==> src/rtl/clk_div_pkg.sv <==
`default_nettype none
// ============================================================================
// Module   : clk_div_pkg
// Brief    : Shared constants and helpers for the multi-channel programmable
//            clock divider.
// Revision : 1.0 - initial release
// ============================================================================
package clk_div_pkg;

    // Smallest divisor that produces a running output; anything below disables.
    localparam int DIV_MIN = 2;

    // Width of a channel-select field for n channels (never narrower than 1).
    function automatic int CH_SEL_W(input int n);
        return (n <= 1) ? 1 : $clog2(n);
    endfunction

    // High-phase length of a period: ceil(a/2). Carried at 33 bits so a full
    // 32-bit divisor cannot overflow the +1.
    function automatic logic [32:0] ceil_half(input logic [32:0] a);
        return (a + 33'd1) >> 1;
    endfunction

endpackage
`default_nettype wire

==> src/rtl/clk_div_chan.sv <==
`default_nettype none
// ============================================================================
// Module   : clk_div_chan
// Brief    : One divider channel. Holds the shadow divisor, the active
//            divisor, the phase counter and the registered outputs. Divisor
//            changes only land on a period boundary or a sync.
// Revision : 1.0 - initial release
// ============================================================================
module clk_div_chan
    import clk_div_pkg::*;
#(
    parameter int DIV_W       = 8,
    parameter int DEFAULT_DIV = 2
) (
    input  logic             clk_i,
    input  logic             rst_n_i,
    input  logic             we_i,
    input  logic [DIV_W-1:0] div_i,
    input  logic             sync_i,
    output logic             div_o,
    output logic             tick_o,
    output logic             pending_o
);

    localparam logic [DIV_W-1:0] c_default_div = DIV_W'(DEFAULT_DIV);
    localparam logic [DIV_W-1:0] c_div_min     = DIV_W'(DIV_MIN);
    localparam logic [DIV_W-1:0] c_one         = DIV_W'(1);
    // Counter parked on the last phase so the first edge out of reset wraps.
    localparam logic [DIV_W-1:0] c_reset_cnt   =
        (DEFAULT_DIV >= DIV_MIN) ? DIV_W'(DEFAULT_DIV - 1) : '0;

    logic [DIV_W-1:0] r_shadow;
    logic [DIV_W-1:0] r_active;
    logic [DIV_W-1:0] r_cnt;
    logic             r_div;
    logic             r_tick;
    logic             r_pending;

    logic [DIV_W-1:0] w_shadow_eff;
    logic             w_enabled;
    logic             w_wrap;
    logic             w_restart;
    logic [DIV_W-1:0] w_active_nxt;
    logic [DIV_W-1:0] w_cnt_nxt;
    logic             w_run_nxt;
    logic             w_div_nxt;
    logic             w_tick_nxt;

    // Next-state: pick the divisor and phase for the coming cycle.
    always_comb begin
        w_shadow_eff = we_i ? div_i : r_shadow;
        w_enabled    = (r_active >= c_div_min);
        w_wrap       = w_enabled && (r_cnt >= (r_active - c_one));
        w_active_nxt = r_active;
        w_cnt_nxt    = r_cnt + c_one;
        w_restart    = 1'b0;
        if (sync_i) begin
            // Forced boundary; a same-cycle write is taken immediately.
            w_active_nxt = w_shadow_eff;
            w_restart    = 1'b1;
        end else if (!w_enabled) begin
            // Idle channel follows the stored shadow; a newly stored valid
            // divisor therefore starts the channel one edge after the write.
            w_active_nxt = r_shadow;
            w_restart    = 1'b1;
        end else if (w_wrap) begin
            w_active_nxt = w_shadow_eff;
            w_restart    = 1'b1;
        end
        if (w_restart) begin
            w_cnt_nxt = '0;
        end
        w_run_nxt  = (w_active_nxt >= c_div_min);
        w_div_nxt  = w_run_nxt && (33'(w_cnt_nxt) < ceil_half(33'(w_active_nxt)));
        w_tick_nxt = w_run_nxt && (w_cnt_nxt == '0);
    end

    // State and output registers; reset drops outputs asynchronously.
    always_ff @(posedge clk_i or negedge rst_n_i) begin
        if (!rst_n_i) begin
            r_shadow  <= c_default_div;
            r_active  <= c_default_div;
            r_cnt     <= c_reset_cnt;
            r_div     <= 1'b0;
            r_tick    <= 1'b0;
            r_pending <= 1'b0;
        end else begin
            r_shadow  <= w_shadow_eff;
            r_active  <= w_active_nxt;
            r_cnt     <= w_cnt_nxt;
            r_div     <= w_div_nxt;
            r_tick    <= w_tick_nxt;
            r_pending <= (w_shadow_eff != w_active_nxt);
        end
    end

    assign div_o     = r_div;
    assign tick_o    = r_tick;
    assign pending_o = r_pending;

endmodule
`default_nettype wire

==> src/rtl/clk_div_multi_prog.sv <==
`default_nettype none
// ============================================================================
// Module   : clk_div_multi_prog
// Brief    : N_CH independent programmable clock dividers with a shared
//            configuration port and a global phase re-alignment strobe.
// Revision : 1.0 - initial release
// ============================================================================
module clk_div_multi_prog
    import clk_div_pkg::*;
#(
    parameter int N_CH        = 4,
    parameter int DIV_W       = 8,
    parameter int DEFAULT_DIV = 2
) (
    input  logic                        clk_i,
    input  logic                        rst_n_i,
    input  logic                        cfg_we_i,
    input  logic [CH_SEL_W(N_CH)-1:0]   cfg_ch_i,
    input  logic [DIV_W-1:0]            cfg_div_i,
    input  logic                        sync_i,
    output logic [N_CH-1:0]             div_o,
    output logic [N_CH-1:0]             tick_o,
    output logic [N_CH-1:0]             pending_o
);

    localparam int c_ch_w = CH_SEL_W(N_CH);

    // Channel selects beyond N_CH-1 match no instance and are dropped.
    for (genvar i = 0; i < N_CH; i++) begin : g_chan
        logic w_we;
        assign w_we = cfg_we_i && (cfg_ch_i == c_ch_w'(i));

        clk_div_chan #(
            .DIV_W       (DIV_W),
            .DEFAULT_DIV (DEFAULT_DIV)
        ) u_chan (
            .clk_i     (clk_i),
            .rst_n_i   (rst_n_i),
            .we_i      (w_we),
            .div_i     (cfg_div_i),
            .sync_i    (sync_i),
            .div_o     (div_o[i]),
            .tick_o    (tick_o[i]),
            .pending_o (pending_o[i])
        );
    end

endmodule
`default_nettype wire
==> config.mk <==
export PLATFORM = asap7
export DESIGN_NAME = clk_div_multi_prog
export DESIGN_NICKNAME = d
export VERILOG_FILES = /design/src/rtl/clk_div_pkg.sv /design/src/rtl/clk_div_chan.sv /design/src/rtl/clk_div_multi_prog.sv
export SDC_FILE = /design/constraint.sdc
export NUM_CORES = 1
export LEC_CHECK = 0
export ABC_AREA = 1
export BUFFER_PORTS_ARGS = -buffer_cell BUFx2_ASAP7_75t_R
export CELL_PAD_IN_SITES_DETAIL_PLACEMENT = 0
export CELL_PAD_IN_SITES_GLOBAL_PLACEMENT = 1
export CORE_ASPECT_RATIO = 0.5
export CORE_MARGIN = 2
export CORE_UTILIZATION = 54
export CORNER = BC
export CTS_CLUSTER_DIAMETER = 10
export DETAILED_ROUTE_END_ITERATION = 16
export PLACE_DENSITY_LB_ADDON = 0.08
export SETUP_SLACK_MARGIN = 2.0
export SLEW_MARGIN = 10
export SYNTH_ARGS = -nofsm -noshare
export SYNTH_HDL_FRONTEND = slang
export SYNTH_SLANG_ARGS = --single-unit
==> constraint.sdc <==
# times in ps, capacitances in fF
create_clock -name clk_i -period 560 [get_ports clk_i]
set_input_delay 112 -clock clk_i [delete_from_list [all_inputs] [get_ports clk_i]]
set_output_delay 112 -clock clk_i [all_outputs]
set_load 2 [all_outputs]
; Yosys cells after proc, flatten, opt, wreduce, memory -nomap -nowiden
; Index checks and enable logic that the tools add are counted.
[totals]
register_bits = 108
latchBits = 0
ram_bits = 0
rom_bits = 0
elab_cells = 112
n_memories = 0
[classes]
add_sub_neg = 12
mul = 0
div_mod_pow = 0
order_cmp = 16
eq_ne = 7
shifts = 0
n_mux = 32
n_bitwise = 0
n_reduce_logical = 21
[ops]
columns = cell, n
row1 = two-way mux 8 bit, 20
row2 = < comparator 8 x 32 -> 1 bit, 4
row3 = "greater-or-equal comparator 8 x 2 -> 1 bit, second input constant", 8
row4 = "adder 8 x 1 -> 9 bit, second input constant", 4
row5 = "adder 8 x 1 -> 8 bit, second input constant", 4
row6 = greater-or-equal comparator 8 bit, 4
row7 = logical NOT 8 bit, 4
row8 = != test 8 bit, 4
row9 = "subtractor 8 x 1 -> 8 bit, second input constant", 4
row10 = logical AND 1 bit, 16
row11 = two-way mux 1 bit, 12
row12 = "== test 2 bit, second input constant", 2
row13 = "== test 2 x 1 -> 1 bit, second input constant", 1
row14 = logical NOT 2 bit, 1

; Depth between registers and ports, before layout
; Gate-level depths: netlist of the first run.
[logic_depth]
ltp_word = 9
depth_mapped = 24
mapped_depth_nobuf = 24

; By module
; A second synthesis of the first run with hierarchy kept.
[unflattened]
hier_cells = 1291
hier_area_um2 = 156.400
[modules_own_cells]
columns = mod, n_inst, cells_each, area_each_um2, seq_area_each_um2
row1 = clk_div_chan at g_chan[1].u_chan ..., 3, 316, 38.637, 10.235
row2 = clk_div_chan at g_chan[0].u_chan, 1, 335, 39.803, 10.235
row3 = clk_div_multi_prog, 1, 8, 0.685, 0.000

; Least setup slack after synthesis of the first run
; No wires, ideal clock.
[synth_path]
path_type = register to register
startpoint = register g_chan[3].u_chan.r_active[1]
endpoint = register g_chan[3].u_chan.r_div
arrival_time_ps = 378.1
required_time_ps = 545.0
path_slack_ps = 166.9
stages_incl_launch_ff = 20
n_path_buf = 0
synth_period_minus_slack_ps = 393.1
path_cell_list = DFFASRHQNx1 NAND2x2 NOR2x2 AND3x4 NAND2x2 XNOR2x1 NOR2x1 INVx2 OAI21x1 AOI21x1 INVx3 NAND2x2 NAND2x2 NAND2x2 NOR3x2 NAND3x2 NOR2x2 XOR2x2 OAI21x1 AOI21x1
[synth_between]
elab_chain_len = 9
[synth_rtl]
columns = item, line_no
row1 = start: declaration, clk_div_chan.sv:33  ; logic [DIV_W-1:0] r_active;
row2 = start signal: assignment, clk_div_chan.sv:82  ; r_active <= c_default_div;
row3 = start signal: assignment, clk_div_chan.sv:89  ; r_active <= w_active_nxt;
row4 = subtractor 8 x 1 -> 8 bit, clk_div_chan.sv:53  ; w_wrap = w_enabled && (r_cnt >= (r_active - c_one));
row5 = greater-or-equal comparator 8 bit, clk_div_chan.sv:53
row6 = logical AND 1 bit, clk_div_chan.sv:53
row7 = two-way mux 8 bit, clk_div_chan.sv:66  ; end else if (w_wrap) begin
row8 = two-way mux 8 bit *, clk_div_chan.sv:61  ; end else if (!w_enabled) begin
row9 = two-way mux 8 bit *, clk_div_chan.sv:57  ; if (sync_i) begin
row10 = net g_chan[3].u_chan.w_active_nxt[1], clk_div_chan.sv:43  ; logic [DIV_W-1:0] w_active_nxt;
row11 = adder 8 x 1 -> 9 bit, clk_div_pkg.sv:21  ; return (a + 33'd1) >> 1;
row12 = < comparator 8 x 32 -> 1 bit, clk_div_chan.sv:74  ; w_div_nxt = w_run_nxt && (33'(w_cnt_nxt) < ceil_half(33'(w_active_nxt)));
row13 = logical AND 1 bit *, clk_div_chan.sv:74
row14 = net g_chan[3].u_chan.w_div_nxt, clk_div_chan.sv:46  ; logic w_div_nxt;
row15 = end signal: assignment, clk_div_chan.sv:91  ; r_div <= w_div_nxt;
row16 = end: declaration, clk_div_chan.sv:35  ; logic r_div;
; Mark *: on every way through the listed nets, which the timed path passes. The rest lies on a longest branch.

; Worst setup path after layout of the first run
; Same ends and word-level chain as after synthesis.

==> results.rst, run 1 <==
.. list-table::
   :header-rows: 1

   * - Metric
     - Value
   * - Result of the run
     - finished, final reports clean
   * - Number of filler instances in the final layout
     - between 1k and 1.5k
   * - Antenna-violating nets left
     - 0
   * - Launch point of the worst path
     - g_chan[3].u_chan.r_active[1]$_DFF_PN1_
   * - Starting Density
     - a little under three fifths
   * - Launching point of the worst reg2reg path
     - g_chan[3].u_chan.r_active[1]$_DFF_PN1_
   * - Worst clock skew
     - ~2.7 ps
   * - Worst R2R End
     - g_chan[3].u_chan.div_o$_DFF_PN0_
   * - Worst setup slack after placement
     - approximately 120 ps
   * - Proportion of register bits with asynchronous set or reset after synthesis
     - 100%
   * - Adder-Cell Fraction of Synth Area
     - less than 1%
   * - Number of unique standard cell types used by synthesis
     - 42
   * - Dominant cell type by area after synthesis
     - DFFASRHQNx1
   * - Via count of the first global-routing pass
     - between 8k and 9k
   * - Min cycle time layout
     - approximately 430 ps
   * - Worst Setup EP
     - g_chan[3].u_chan.div_o$_DFF_PN0_
   * - Cells resized by post-CTS repair
     - 0
   * - I/O Buffers
     - 25
   * - Xor and xnor area share after synthesis
     - 6.17%
   * - Cell count after synthesis
     - 1157
   * - Register clock-pin slew on the reported worst setup and hold paths
     - 16 ps
   * - Fin crit share
     - 76.9%
   * - Area inside the core boundary
     - 250 µm²
   * - Type of the worst min-delay path
     - reg -> reg
   * - Site Rows
     - roughly 40
   * - Count of maximum capacitance violations
     - 0
   * - Most used DFF post-synth
     - DFFASRHQNx1
   * - Remaining routing DRC violations
     - 0
   * - RSZ-0062 raised after global routing
     - false
   * - Required time at the worst-slack endpoint
     - just under 600 ps
   * - Leak
     - between 80 and 90 nW
   * - Aggregate negative setup slack
     - 0 ps
   * - Most instantiated cells after synthesis
     - INVx1, NOR2x1, NAND2x1
   * - Number of placed cells counting well taps
     - between 1k and 1.5k
   * - Cells taking the most area after synthesis
     - DFFASRHQNx1, NOR2x1, NAND2x1, OAI21x1, AOI21x1
   * - Dominant cell by count in the synthesized netlist
     - INVx1
   * - Detailed-route vias per instance
     - 7.05
   * - Proportion of netlist area held by the largest area contributor
     - 29.4%
   * - Number of design-rule violations left by the first detailed-router iteration
     - 190
   * - Final layout net count
     - 1279
   * - Y dimension of the die
     - approximately 15 µm
   * - Clock Path Buffers
     - 2
   * - Number of H-tree levels
     - 3
   * - Total design power
     - about 1.2 mW
   * - Cell chosen for the clock root
     - BUFx8
   * - Setup-failing EPs final
     - 0
   * - Type of element capturing the critical path
     - flip-flop
   * - Share of cells above drive strength 1
     - between 10% and 20%
   * - Aggregate global-route resource usage
     - under 10%
   * - Worst IR drop on VDD
     - 2.48 mV
   * - Die Outline Area
     - around 400 µm²
   * - Start-to-end type of the worst setup path
     - reg -> reg
   * - Largest family of logic cells by synthesized area
     - simple AND/OR/NAND/NOR gates
   * - CTS Sinks
     - approximately 110
   * - Number of ports placed on the die boundary
     - 26
   * - Total of hold buffers inserted after clock tree synthesis
     - 0
   * - Maximum fanout count along the critical path
     - 10
   * - Clock tree from TritonCTS
     - done
   * - Number of synthesized register bits
     - 108
   * - Clock latency on the worst-skew pair
     - ~44 ps
   * - Count of cells along the worst register-to-register path
     - 19
   * - Pin count of the biggest net entering global routing
     - between 60 and 70
   * - R2R Setup Slk
     - ~130 ps
   * - Post CTS Setup Buffer Count
     - 0
   * - Transition time at the pin with the least slew margin
     - ~130 ps
   * - CP Data Arrival Time
     - roughly 460 ps
   * - Worst hold-check slack
     - 50.9 ps
   * - Total clock buffers created by CTS
     - 9
   * - Sum of net half-perimeters after detailed placement
     - 2.19 mm
   * - Number of antenna repair diodes
     - 0
   * - Post-layout worst setup margin
     - ~130 ps
   * - Max Clock Freq
     - between 2 and 2.5 GHz
   * - Final wirelength
     - around 2.7 mm
   * - Total of warnings raised by yosys
     - 1
   * - Vias
     - 9535
   * - Netlist area before placement
     - around 140 µm²
   * - Final Max Slew Viols
     - 0
   * - Worst hold path stage count
     - 1
   * - Die span in x
     - 26.7 µm
   * - GRT overflow
     - 0
   * - Cell Pwr Density
     - about 8400 nW/µm²
   * - Avg Synthesized Cell Area
     - between 0.1 and 0.15 µm²
   * - Routed wire length per instance
     - 2.00 µm
   * - Slew margin rel.
     - roughly three fifths
   * - Area added between synthesis and finish
     - 6.56%
   * - Final weighted congestion in routability-driven placement
     - about 0.58
   * - Complex-gate fraction of the synthesized area
     - between 20 and 25%
   * - Kind of start point of the critical path
     - flip-flop
   * - Number of standard cells in the layout, taps in and fillers out
     - roughly 1.4k
   * - Number of optimization iterations in the first detailed-route pass
     - 4
   * - Final count of hold timing violations
     - 0
   * - Fraction of the yosys area taken by sequential cells
     - between 20% and 30%
   * - First-pass GRT wire length
     - approximately 4.4 mm
   * - Simple-Gate Fraction of Synth Area
     - around a third
-- layout make-up --
class	instances	area (µm²)	area share (%)
Inverter	229	10.2	6.89
Clock buffer	16	2.55	1.72
Timing Repair Buffer	31	2.58	1.74
Tie cell	108	4.72	3.18
Sequential cell	108	40.9	27.6
Multi-Input combinational cell	778	85.0	57.3
Tap cell	82	2.39	1.61
-- worst max-delay path: stages (launching register included) --
cell         delay (ps)
DFFASRHQNx1          61
NAND2x2              26
NOR2x2               12
AND3x4               23
NAND2x2              10
XNOR2x1              22
NOR2x1               13
INVx2                11
OAI21x1              26
AOI21x1              35
INVx3                14
NAND2x2              15
NAND2x2              14
NAND2x2              20
NOR3x2               19
NAND3x2              23
NOR2x2               17
XOR2x2               30
OAI21x1               9
AOI21x1              10
-- registers in the layout, summed over array words and instances (netlist names) --
register	count
g_chan.u_chan.r_active	32
g_chan.u_chan.r_cnt	32
g_chan.u_chan.r_shadow	32
g_chan.u_chan.div_o	4
g_chan.u_chan.pending_o	4
g_chan.u_chan.tick_o	4
-- metal layers --
layer / routed length, µm / vias up / part of all wire, % / GRT usage, %
M1: - / 3755 / - / -
M2: 1180 / 5316 / 44 / 21.1
M3: 1250 / 424 / 46 / 15.7
M4: 227 / 40 / 8.4 / 2.05
M5: 42 / 0 / 1.6 / 1.29
M6: 0 / 0 / 0 / 0
M7: 0 / - / 0 / 0
-- power by group --
group / leakage, nW / internal, mW / switching, mW
clock network: 2.19 / 0.115 / 0.0988
logic: 67.3 / 0.271 / 0.414
registers: 12.3 / 0.289 / 0.0550
-- cells by family after synthesis --
kind of cell	Yosys count
flops	108
fa+ha+maj	1
buf+inv	270
compound gates	293
xor+xnor	53
other cells	1
simple gates	431
-- stage by stage --
stage	utilization [%]	area [µm²]
detailed placement	58.1	146
floorplan	-	144
finish	59.3	148
global placement	58.1	146
CTS	59.1	148
global route	59.3	148
-- layout by cell type, fill, tap and decap left out, types with 2 or more instances in the layout --
master / instances
OR3x1: 3
OR4x1: 20
OA21x2: 41
AND2x2: 46
NOR2x2: 13
INVx1: 217
AND4x1: 10
XOR2x1: 6
AOI21x1: 83
AND3x1: 34
XOR2x2: 41
OA22x2: 2
BUFx2: 28
NAND3x1: 27
XNOR2x2: 5
DFFASRHQNx1: 108
AOI22x1: 7
NAND2x1: 112
NOR3x2: 3
TIEHIx1: 108
OAI21x1: 84
NOR2x1: 119
OR2x2: 8
AO21x1: 67
BUFx8: 12
OAI22x1: 5
AO221x1: 2
NAND3x2: 3
NOR3x1: 8
INVx2: 10
NAND2x2: 21
BUFx3: 5
-- worst min-delay path by stage --
stage / start / to / slack [ps]
2_1_floorplan: g_chan[2].u_chan.r_cnt[0]$_DFF_PN1_ / g_chan[2].u_chan.r_cnt[0]$_DFF_PN1_ / 47
3_3_place_gp: g_chan[2].u_chan.r_cnt[0]$_DFF_PN1_ / g_chan[2].u_chan.r_cnt[0]$_DFF_PN1_ / 50
3_5_place_dp: g_chan[2].u_chan.r_cnt[0]$_DFF_PN1_ / g_chan[2].u_chan.r_cnt[0]$_DFF_PN1_ / 50
4_1_cts: g_chan[2].u_chan.r_cnt[0]$_DFF_PN1_ / g_chan[2].u_chan.r_cnt[0]$_DFF_PN1_ / 50
5_1_grt: g_chan[2].u_chan.r_cnt[0]$_DFF_PN1_ / g_chan[2].u_chan.r_cnt[0]$_DFF_PN1_ / 53
6_report: g_chan[2].u_chan.r_cnt[0]$_DFF_PN1_ / g_chan[2].u_chan.r_cnt[0]$_DFF_PN1_ / 51
No activity file was read; power rests on OpenSTA's default activity.
==> run 2, diff against run 1 <==
--- a/config.mk
+++ b/config.mk
@@ -11,7 +11,7 @@
 export CELL_PAD_IN_SITES_GLOBAL_PLACEMENT = 1
 export CORE_ASPECT_RATIO = 0.5
 export CORE_MARGIN = 2
-export CORE_UTILIZATION = 54
+export CORE_UTILIZATION = 51
 export CORNER = BC
 export CTS_CLUSTER_DIAMETER = 10
 export DETAILED_ROUTE_END_ITERATION = 16
==> constraint.sdc (replaced) <==
# times in ps, capacitances in fF
create_clock -name clk_i -period 398 [get_ports clk_i]
set_input_delay 79.6 -clock clk_i [delete_from_list [all_inputs] [get_ports clk_i]]
set_output_delay 79.6 -clock clk_i [all_outputs]
set_load 2 [all_outputs]
==> run 2 against run 1 <==
Net effect: clock-buffer cell count down 6; first-iteration DRC count up 3.7%; critical endpoint is now g_chan[2].u_chan.div_o$_DFF_PN0_; sequential power up 35%; die area up 4.7%; clock skew up 0.66 ps; sequential share of layout area down 1.2 points; final cell count up 5.9%; register-to-register slack worse by 110 ps.
==> results.rst, run 2 (synthesized netlist as in run 1, its figures left out) <==
.. list-table::
   :header-rows: 1

   * - Metric
     - Value
   * - Number of design-rule violations left by the first detailed-router iteration
     - 197 (was 190)
   * - Detailed-route vias per instance
     - 6.94 (was 7.05)
   * - Cell-by-cell trace of the critical path
     - NAND2x2 -> NOR2x2 -> NAND2x2 -> INVx3 -> AO21x2 -> NAND2x1 -> NOR2x1 -> AOI21x1 -> OAI21x1 -> BUFx3 -> NAND3x1 -> AOI21x1 -> NAND2x1 -> NOR2x1 -> NAND3x2 -> NOR2x2 -> NAND2x2 -> XNOR2x2 -> OAI21x1 -> AOI21x1 (was NAND2x2 -> NOR2x2 -> AND3x4 -> NAND2x2 -> XNOR2x1 -> NOR2x1 -> INVx2 -> OAI21x1 -> AOI21x1 -> INVx3 -> NAND2x2 -> NAND2x2 -> NAND2x2 -> NOR3x2 -> NAND3x2 -> NOR2x2 -> XOR2x2 -> OAI21x1 -> AOI21x1)
   * - Vias
     - 9943 (was 9535)
   * - M3 Wirelength
     - 1.32 mm (was 1.25 mm)
   * - CP Buf/Inv Count
     - 2 (unchanged)
   * - Kind of start point of the critical path
     - flip-flop (unchanged)
   * - Biggest cell delay along the critical path
     - 52 ps (was 61 ps)
   * - Total design power
     - 1.81 mW (was 1.24 mW)
   * - Area added between synthesis and finish
     - 11.6% (was 6.56%)
   * - Final core utilization
     - 58.9% (was 59.3%)
   * - Number of antenna repair diodes
     - 0 (unchanged)
   * - Antenna-violating nets left
     - 0 (unchanged)
   * - Worst clock skew
     - 3.36 ps (was 2.70 ps)
   * - Result of the run
     - finished, final reports clean (unchanged)
   * - Setup-failing EPs final
     - 0 (unchanged)
   * - Number of optimization iterations in the first detailed-route pass
     - 3 (was 4)
   * - Slew margin rel.
     - 73.1% (was 59.7%)
   * - Worst IR drop on VDD
     - 4.25 mV (was 2.48 mV)
   * - Maximum fanout count along the critical path
     - 6 (was 10)
   * - Final count of hold timing violations
     - 0 (unchanged)
   * - Y dimension of the die
     - 15.7 µm (was 15.4 µm)
   * - Remaining routing DRC violations
     - 0 (unchanged)
   * - Start-to-end type of the worst setup path
     - reg -> reg (unchanged)
   * - Most frequent cells in the layout
     - INVx1, NOR2x1, NAND2x1, DFFASRHQNx1, TIEHIx1 (unchanged)
   * - Pin count of the biggest net entering global routing
     - 45 (was 61)
   * - Dpl cell area
     - 150 µm² (was 146 µm²)
   * - First-pass GRT wire length
     - 4.48 mm (was 4.36 mm)
   * - Fin crit share
     - 96.2% (was 76.9%)
   * - Leak
     - 89.0 nW (was 81.8 nW)
   * - I/O Buffers
     - 25 (unchanged)
   * - Multi-input combinational cell area
     - 85.3 µm² (was 85.0 µm²)
   * - Aggregate negative setup slack
     - 0 ps (unchanged)
   * - Number of filler instances in the final layout
     - 1515 (was 1443)
   * - Type of the worst min-delay path
     - in -> async (was reg -> reg)
   * - Crit path max-delay family
     - simple AND/OR/NAND/NOR gates (unchanged)
   * - Cell chosen for the clock root
     - BUFx8 (unchanged)
   * - Aggregate global-route resource usage
     - 7.95% (was 8.23%)
   * - Share of cells above drive strength 1
     - 24.5% (was 19.4%)
   * - Sum of net half-perimeters after detailed placement
     - 2.30 mm (was 2.19 mm)
   * - Transition time at the pin with the least slew margin
     - 85.9 ps (was 129 ps)
   * - GRT overflow
     - 0 (unchanged)
   * - Required time at the worst-slack endpoint
     - 430 ps (was 590 ps)
   * - Clock latency on the worst-skew pair
     - 46 ps (was 44 ps)
   * - Register clock-pin slew on the reported worst setup and hold paths
     - 17 ps (was 16 ps)
   * - Via count of the first global-routing pass
     - 8743 (was 8723)
   * - Critical Path Slowest Stage Cell
     - DFFASRHQNx1 (unchanged)
   * - Register cell area after layout
     - 40.9 µm² (unchanged)
   * - Clock tree from TritonCTS
     - done (unchanged)
   * - Max Clock Freq
     - 2.61 GHz (was 2.32 GHz)
   * - Die Outline Area
     - 429 µm² (was 410 µm²)
   * - Die span in x
     - 27.4 µm (was 26.7 µm)
   * - Final layout net count
     - 1357 (was 1279)
   * - Number of ports placed on the die boundary
     - 26 (unchanged)
   * - Cell Pwr Density
     - 11600 nW/µm² (was 8370 nW/µm²)
   * - Final Max Slew Viols
     - 0 (unchanged)
   * - Site Rows
     - 42 (was 41)
   * - Area inside the core boundary
     - 264 µm² (was 250 µm²)
   * - Total clock buffers created by CTS
     - 9 (unchanged)
   * - Min cycle time layout
     - 383 ps (was 431 ps)
   * - Post-route cell area
     - 155 µm² (was 148 µm²)
   * - Final wirelength
     - 2.82 mm (was 2.70 mm)
   * - Largest registers in the final layout
     - g_chan.u_chan.r_active x32, g_chan.u_chan.r_cnt x32, g_chan.u_chan.r_shadow x32 (unchanged)
   * - Clock Path Buffers
     - 2 (unchanged)
   * - Starting Density
     - 52.8% (was 55.6%)
   * - Number of H-tree levels
     - 3 (unchanged)
   * - CP Data Arrival Time
     - 415 ps (was 461 ps)
   * - Routed wire length per instance
     - 1.97 µm (was 2.00 µm)
   * - Length of routed M4 wiring
     - 242 µm (was 227 µm)
   * - Type of element capturing the critical path
     - flip-flop (unchanged)
   * - M2 Routed Length
     - 1.22 mm (was 1.18 mm)
   * - Commonest non-fill, non-tap cell in the layout
     - INVx1 (unchanged)
   * - RSZ-0062 raised after global routing
     - true (was false)
   * - Count of maximum capacitance violations
     - 0 (unchanged)
   * - Final weighted congestion in routability-driven placement
     - 0.576 (was 0.580)
   * - CTS Sinks
     - 108 (unchanged)
-- run 2: changes by cell type in the layout (fill, tap and decap cells not counted), moves of 3 or more --
cell    delta
BUFx3     +75
BUFx6f     +4
BUFx2      -3
BUFx8      -3
INVx3      +3
INVx5      +3
-- run 2: repair_timing --
| action | in CTS | in global routing |
|---|---|---|
| gates resized for setup | 0 | 8 |
| endpoints found under the setup margin | 0 | 4 |
| hold buffers | 0 | 0 |
| setup buffers | 0 | 35 |
-- run 2: layout make-up --
class | instances | area share, %
timing repair buffer | 109 | 6.05
clock inverter | 6 | 0.356
tap | 84 | 1.58
sequential | 108 | 26.3
multi-input combinational | 778 | 54.9
inverter | 229 | 6.62
clock buffer | 10 | 1.16
tie | 108 | 3.04
-- run 2: per-stage QoR --
step                      instances  hold WS [ps]  setup slack [ps]
final                          1432          43.6              14.9
after global routing           1432          42.1             0.352
after CTS                      1397          41.7              5.69
after detailed placement       1381          49.9              9.04
after global placement         1381          48.6              15.0
after floorplan                1264          47.4              4.88
-- run 2: where the power goes --
part	leakage, nW	switching (mW)	total, mW	internal [mW]
Clock	2.02	0.158	0.288	0.130
Sequential	12.3	0.0590	0.466	0.407
Combinational	74.7	0.616	1.05	0.435
-- run 2: worst paths after layout --
kind	slack, ps	start	cells past startpoint	end
max	15	g_chan[2].u_chan.r_active[0]$_DFF_PN0_	20	g_chan[2].u_chan.div_o$_DFF_PN0_
min	44	rst_n_i	1	g_chan[3].u_chan.tick_o$_DFF_PN0_
max reg2reg	15	g_chan[2].u_chan.r_active[0]$_DFF_PN0_	20	g_chan[2].u_chan.div_o$_DFF_PN0_
min reg2reg	51	g_chan[2].u_chan.r_cnt[0]$_DFF_PN1_	1	g_chan[2].u_chan.r_cnt[0]$_DFF_PN1_
max in group asynchronous	248	rst_n_i	3	g_chan[1].u_chan.r_active[4]$_DFF_PN0_
min in group clk_i	51	g_chan[2].u_chan.r_cnt[0]$_DFF_PN1_	1	g_chan[2].u_chan.r_cnt[0]$_DFF_PN1_
-- run 2: metal layers --
layer	track usage (%)	share of wire (%)
M7	0	0
M6	0	0
M3	14.9	47
M4	2.02	8.6
M2	20.8	43
M5	0.791	1.1
==> run 3, diff against run 2 <==
--- a/config.mk
+++ b/config.mk
@@ -11,7 +11,7 @@
 export CELL_PAD_IN_SITES_GLOBAL_PLACEMENT = 1
 export CORE_ASPECT_RATIO = 0.5
 export CORE_MARGIN = 2
-export CORE_UTILIZATION = 51
+export CORE_UTILIZATION = 35
 export CORNER = BC
 export CTS_CLUSTER_DIAMETER = 10
 export DETAILED_ROUTE_END_ITERATION = 16
==> run 3 against run 2 <==
Net effect: wire length rose by 11%; sequential cell count did not move; sequential power barely moved.
==> results.rst, run 3 (synthesized netlist as in run 1, its figures left out) <==
.. list-table::
   :header-rows: 1

   * - Metric
     - Value
   * - First-pass GRT wire length
     - 4.83 mm (was 4.48 mm)
   * - Transition time at the pin with the least slew margin
     - 126 ps (was 85.9 ps)
   * - Antenna-violating nets left
     - 0 (unchanged)
   * - Max Clock Freq
     - 2.63 GHz (was 2.61 GHz)
   * - Commonest non-fill, non-tap cell in the layout
     - INVx1 (unchanged)
   * - I/O Buffers
     - 25 (unchanged)
   * - Die Outline Area
     - 583 µm² (was 429 µm²)
   * - Top metal layer carrying routed signals
     - M5 (unchanged)
   * - Worst R2R End
     - g_chan[2].u_chan.div_o$_DFF_PN0_ (unchanged)
   * - Sum of net half-perimeters after detailed placement
     - 2.54 mm (was 2.30 mm)
   * - Starting Density
     - 36.0% (was 52.8%)
   * - R2R Setup Slk
     - 18 ps (was 15 ps)
   * - Cell chosen for the clock root
     - BUFx8 (unchanged)
   * - Largest registers in the final layout
     - g_chan.u_chan.r_active x32, g_chan.u_chan.r_cnt x32, g_chan.u_chan.r_shadow x32 (unchanged)
   * - Area added between synthesis and finish
     - 13.0% (was 11.6%)
   * - Number of ports placed on the die boundary
     - 26 (unchanged)
   * - Die span in x
     - 32.2 µm (was 27.4 µm)
   * - Final layout net count
     - 1361 (was 1357)
   * - Required time at the worst-slack endpoint
     - 431 ps (was 430 ps)
   * - Routed wire length per instance
     - 2.11 µm (was 1.97 µm)
   * - Launching point of the worst reg2reg path
     - g_chan[2].u_chan.r_active[0]$_DFF_PN0_ (unchanged)
   * - Length of routed M4 wiring
     - 144 µm (was 242 µm)
   * - Worst IR drop on VDD
     - 3.82 mV (was 4.25 mV)
   * - Total design power
     - 1.84 mW (was 1.81 mW)
   * - Site Rows
     - 51 (was 42)
   * - CP Data Arrival Time
     - 414 ps (was 415 ps)
   * - Number of placed cells counting well taps
     - 1426 (was 1381)
   * - Result of the run
     - finished, final reports clean (unchanged)
   * - Worst setup slack after placement
     - 4.28 ps (was 9.04 ps)
   * - Number of standard cells in the layout, taps in and fillers out
     - 1480 (was 1432)
   * - Share of cells above drive strength 1
     - 24.6% (was 24.5%)
   * - Type of element capturing the critical path
     - flip-flop (unchanged)
   * - Final count of hold timing violations
     - 0 (unchanged)
   * - Aggregate global-route resource usage
     - 6.52% (was 7.95%)
   * - Clock Path Buffers
     - 2 (unchanged)
   * - Start-to-end type of the worst setup path
     - reg -> reg (unchanged)
   * - Pin count of the biggest net entering global routing
     - 44 (was 45)
   * - Dpl cell area
     - 151 µm² (was 150 µm²)
   * - RSZ-0062 raised after global routing
     - true (unchanged)
   * - M3 Wirelength
     - 1.43 mm (was 1.32 mm)
   * - Min cycle time layout
     - 380 ps (was 383 ps)
   * - Register clock-pin slew on the reported worst setup and hold paths
     - 17 ps (about the same)
   * - CTS Sinks
     - 108 (unchanged)
   * - Via count of the first global-routing pass
     - 8813 (was 8743)
   * - Y dimension of the die
     - 18.1 µm (was 15.7 µm)
   * - Cell Pwr Density
     - 11700 nW/µm² (was 11600 nW/µm²)
   * - Total clock buffers created by CTS
     - 9 (unchanged)
   * - GRT overflow
     - 0 (unchanged)
   * - M2 Routed Length
     - 1.50 mm (was 1.22 mm)
   * - Leak
     - 89.8 nW (was 89.0 nW)
   * - Number of optimization iterations in the first detailed-route pass
     - 3 (unchanged)
   * - Count of maximum capacitance violations
     - 0 (unchanged)
   * - Total of hold buffers inserted after clock tree synthesis
     - 0 (unchanged)
   * - Number of filler instances in the final layout
     - 2130 (was 1515)
   * - Kind of start point of the critical path
     - flip-flop (unchanged)
   * - Type of the worst min-delay path
     - in -> async (unchanged)
   * - Slew margin rel.
     - 60.5% (was 73.1%)
   * - Final wirelength
     - 3.13 mm (was 2.82 mm)
   * - Maximum fanout count along the critical path
     - 5 (was 6)
   * - Remaining routing DRC violations
     - 0 (unchanged)
   * - Fin crit share
     - 95.6% (was 96.2%)
   * - Area inside the core boundary
     - 387 µm² (was 264 µm²)
   * - Detailed-route vias per instance
     - 6.69 (was 6.94)
   * - Post-layout worst setup margin
     - 17.5 ps (was 14.9 ps)
   * - Vias
     - 9906 (was 9943)
   * - Worst clock skew
     - 3.26 ps (was 3.36 ps)
   * - Most frequent cells in the layout
     - INVx1, NOR2x1, NAND2x1, DFFASRHQNx1, TIEHIx1 (unchanged)
   * - Clock latency on the worst-skew pair
     - 46 ps (about the same)
   * - Final weighted congestion in routability-driven placement
     - 0.554 (was 0.576)
   * - Final Max Slew Viols
     - 0 (unchanged)
   * - Number of design-rule violations left by the first detailed-router iteration
     - 142 (was 197)
   * - Setup-failing EPs final
     - 0 (unchanged)
   * - Post-route cell area
     - 157 µm² (was 155 µm²)
   * - Number of H-tree levels
     - 3 (unchanged)
   * - Aggregate negative setup slack
     - 0 ps (unchanged)
   * - Clock tree from TritonCTS
     - done (unchanged)
   * - Number of antenna repair diodes
     - 0 (unchanged)
   * - Count of cells along the worst register-to-register path
     - 20 (unchanged)
-- run 3: cell types whose count changed in the layout (fill, tap and decap cells not counted), sizes merged --
cell / before / now
INV: 235 / 233
BUF: 119 / 125
-- run 3: worst max-delay path by stage --
stage                                                       from                                to  slack, ps
after floorplan           g_chan[3].u_chan.r_active[1]$_DFF_PN1_  g_chan[3].u_chan.div_o$_DFF_PN0_          5
after global placement    g_chan[2].u_chan.r_active[1]$_DFF_PN1_  g_chan[2].u_chan.div_o$_DFF_PN0_          7
after detailed placement  g_chan[2].u_chan.r_active[0]$_DFF_PN0_  g_chan[2].u_chan.div_o$_DFF_PN0_          4
after CTS                 g_chan[2].u_chan.r_active[0]$_DFF_PN0_  g_chan[2].u_chan.div_o$_DFF_PN0_          2
after global routing      g_chan[0].u_chan.r_active[1]$_DFF_PN1_  g_chan[0].u_chan.div_o$_DFF_PN0_        0.6
final                     g_chan[2].u_chan.r_active[0]$_DFF_PN0_  g_chan[2].u_chan.div_o$_DFF_PN0_         18
-- run 3: final cells by class --
class	instances	area (µm²)	share of cell area, %
clock buffers	12	2.06	1.31
clock inverters	4	0.365	0.232
inverters	229	10.3	6.52
multi-input cells	778	85.2	54.1
flip-flops and latches	108	40.9	26.0
well taps	128	3.73	2.37
tie cells	108	4.72	3.00
repair buffers	113	10.1	6.43
-- run 3: through the flow --
step / util (%) / hold WS [ps]
2_1_floorplan: - / 47.4
3_3_place_gp: 39.0 / 49.0
3_5_place_dp: 39.0 / 49.3
4_1_cts: 39.6 / 48.6
5_1_grt: 40.6 / 47.6
6_report: 40.6 / 46.8
-- run 3: layer usage --
layer	up-vias	track usage [%]
M2	5662	17.1
M4	33	1.33
M5	0	1.08
M6	0	0
M7	-	0
M1	3919	-
M3	292	12.2
-- run 3: report_power, final --
group          internal (mW)  switching (mW)  total (mW)
Sequential             0.407          0.0569       0.464
Clock                  0.141           0.156       0.297
Combinational          0.451           0.631        1.08
Total                  0.998           0.844        1.84
-- run 3: worst max-delay path: stages (launching register included) --
cell and delay [ps]:
DFFASRHQNx1 53, NAND2x2 19, NOR2x2 16, NAND2x2 13, INVx2 10, NAND2x2 11
XOR2x1 19, XOR2x1 18, NAND2x1 11, INVx1 9, AOI21x1 19, AOI21x1 17
AOI21x1 18, NAND2x1 19, NOR2x1 16, NAND3x2 16, NOR2x2 16, NAND2x2 16
XNOR2x2 27, OAI21x1 8, AOI21x1 10
-- run 3: repair_timing --
| item | 4_1_cts | 5_1_grt |
|---|---|---|
| resized for setup | 0 | 5 |
| endpoints found under the setup margin | 0 | 4 |
| setup buffers | 0 | 38 |
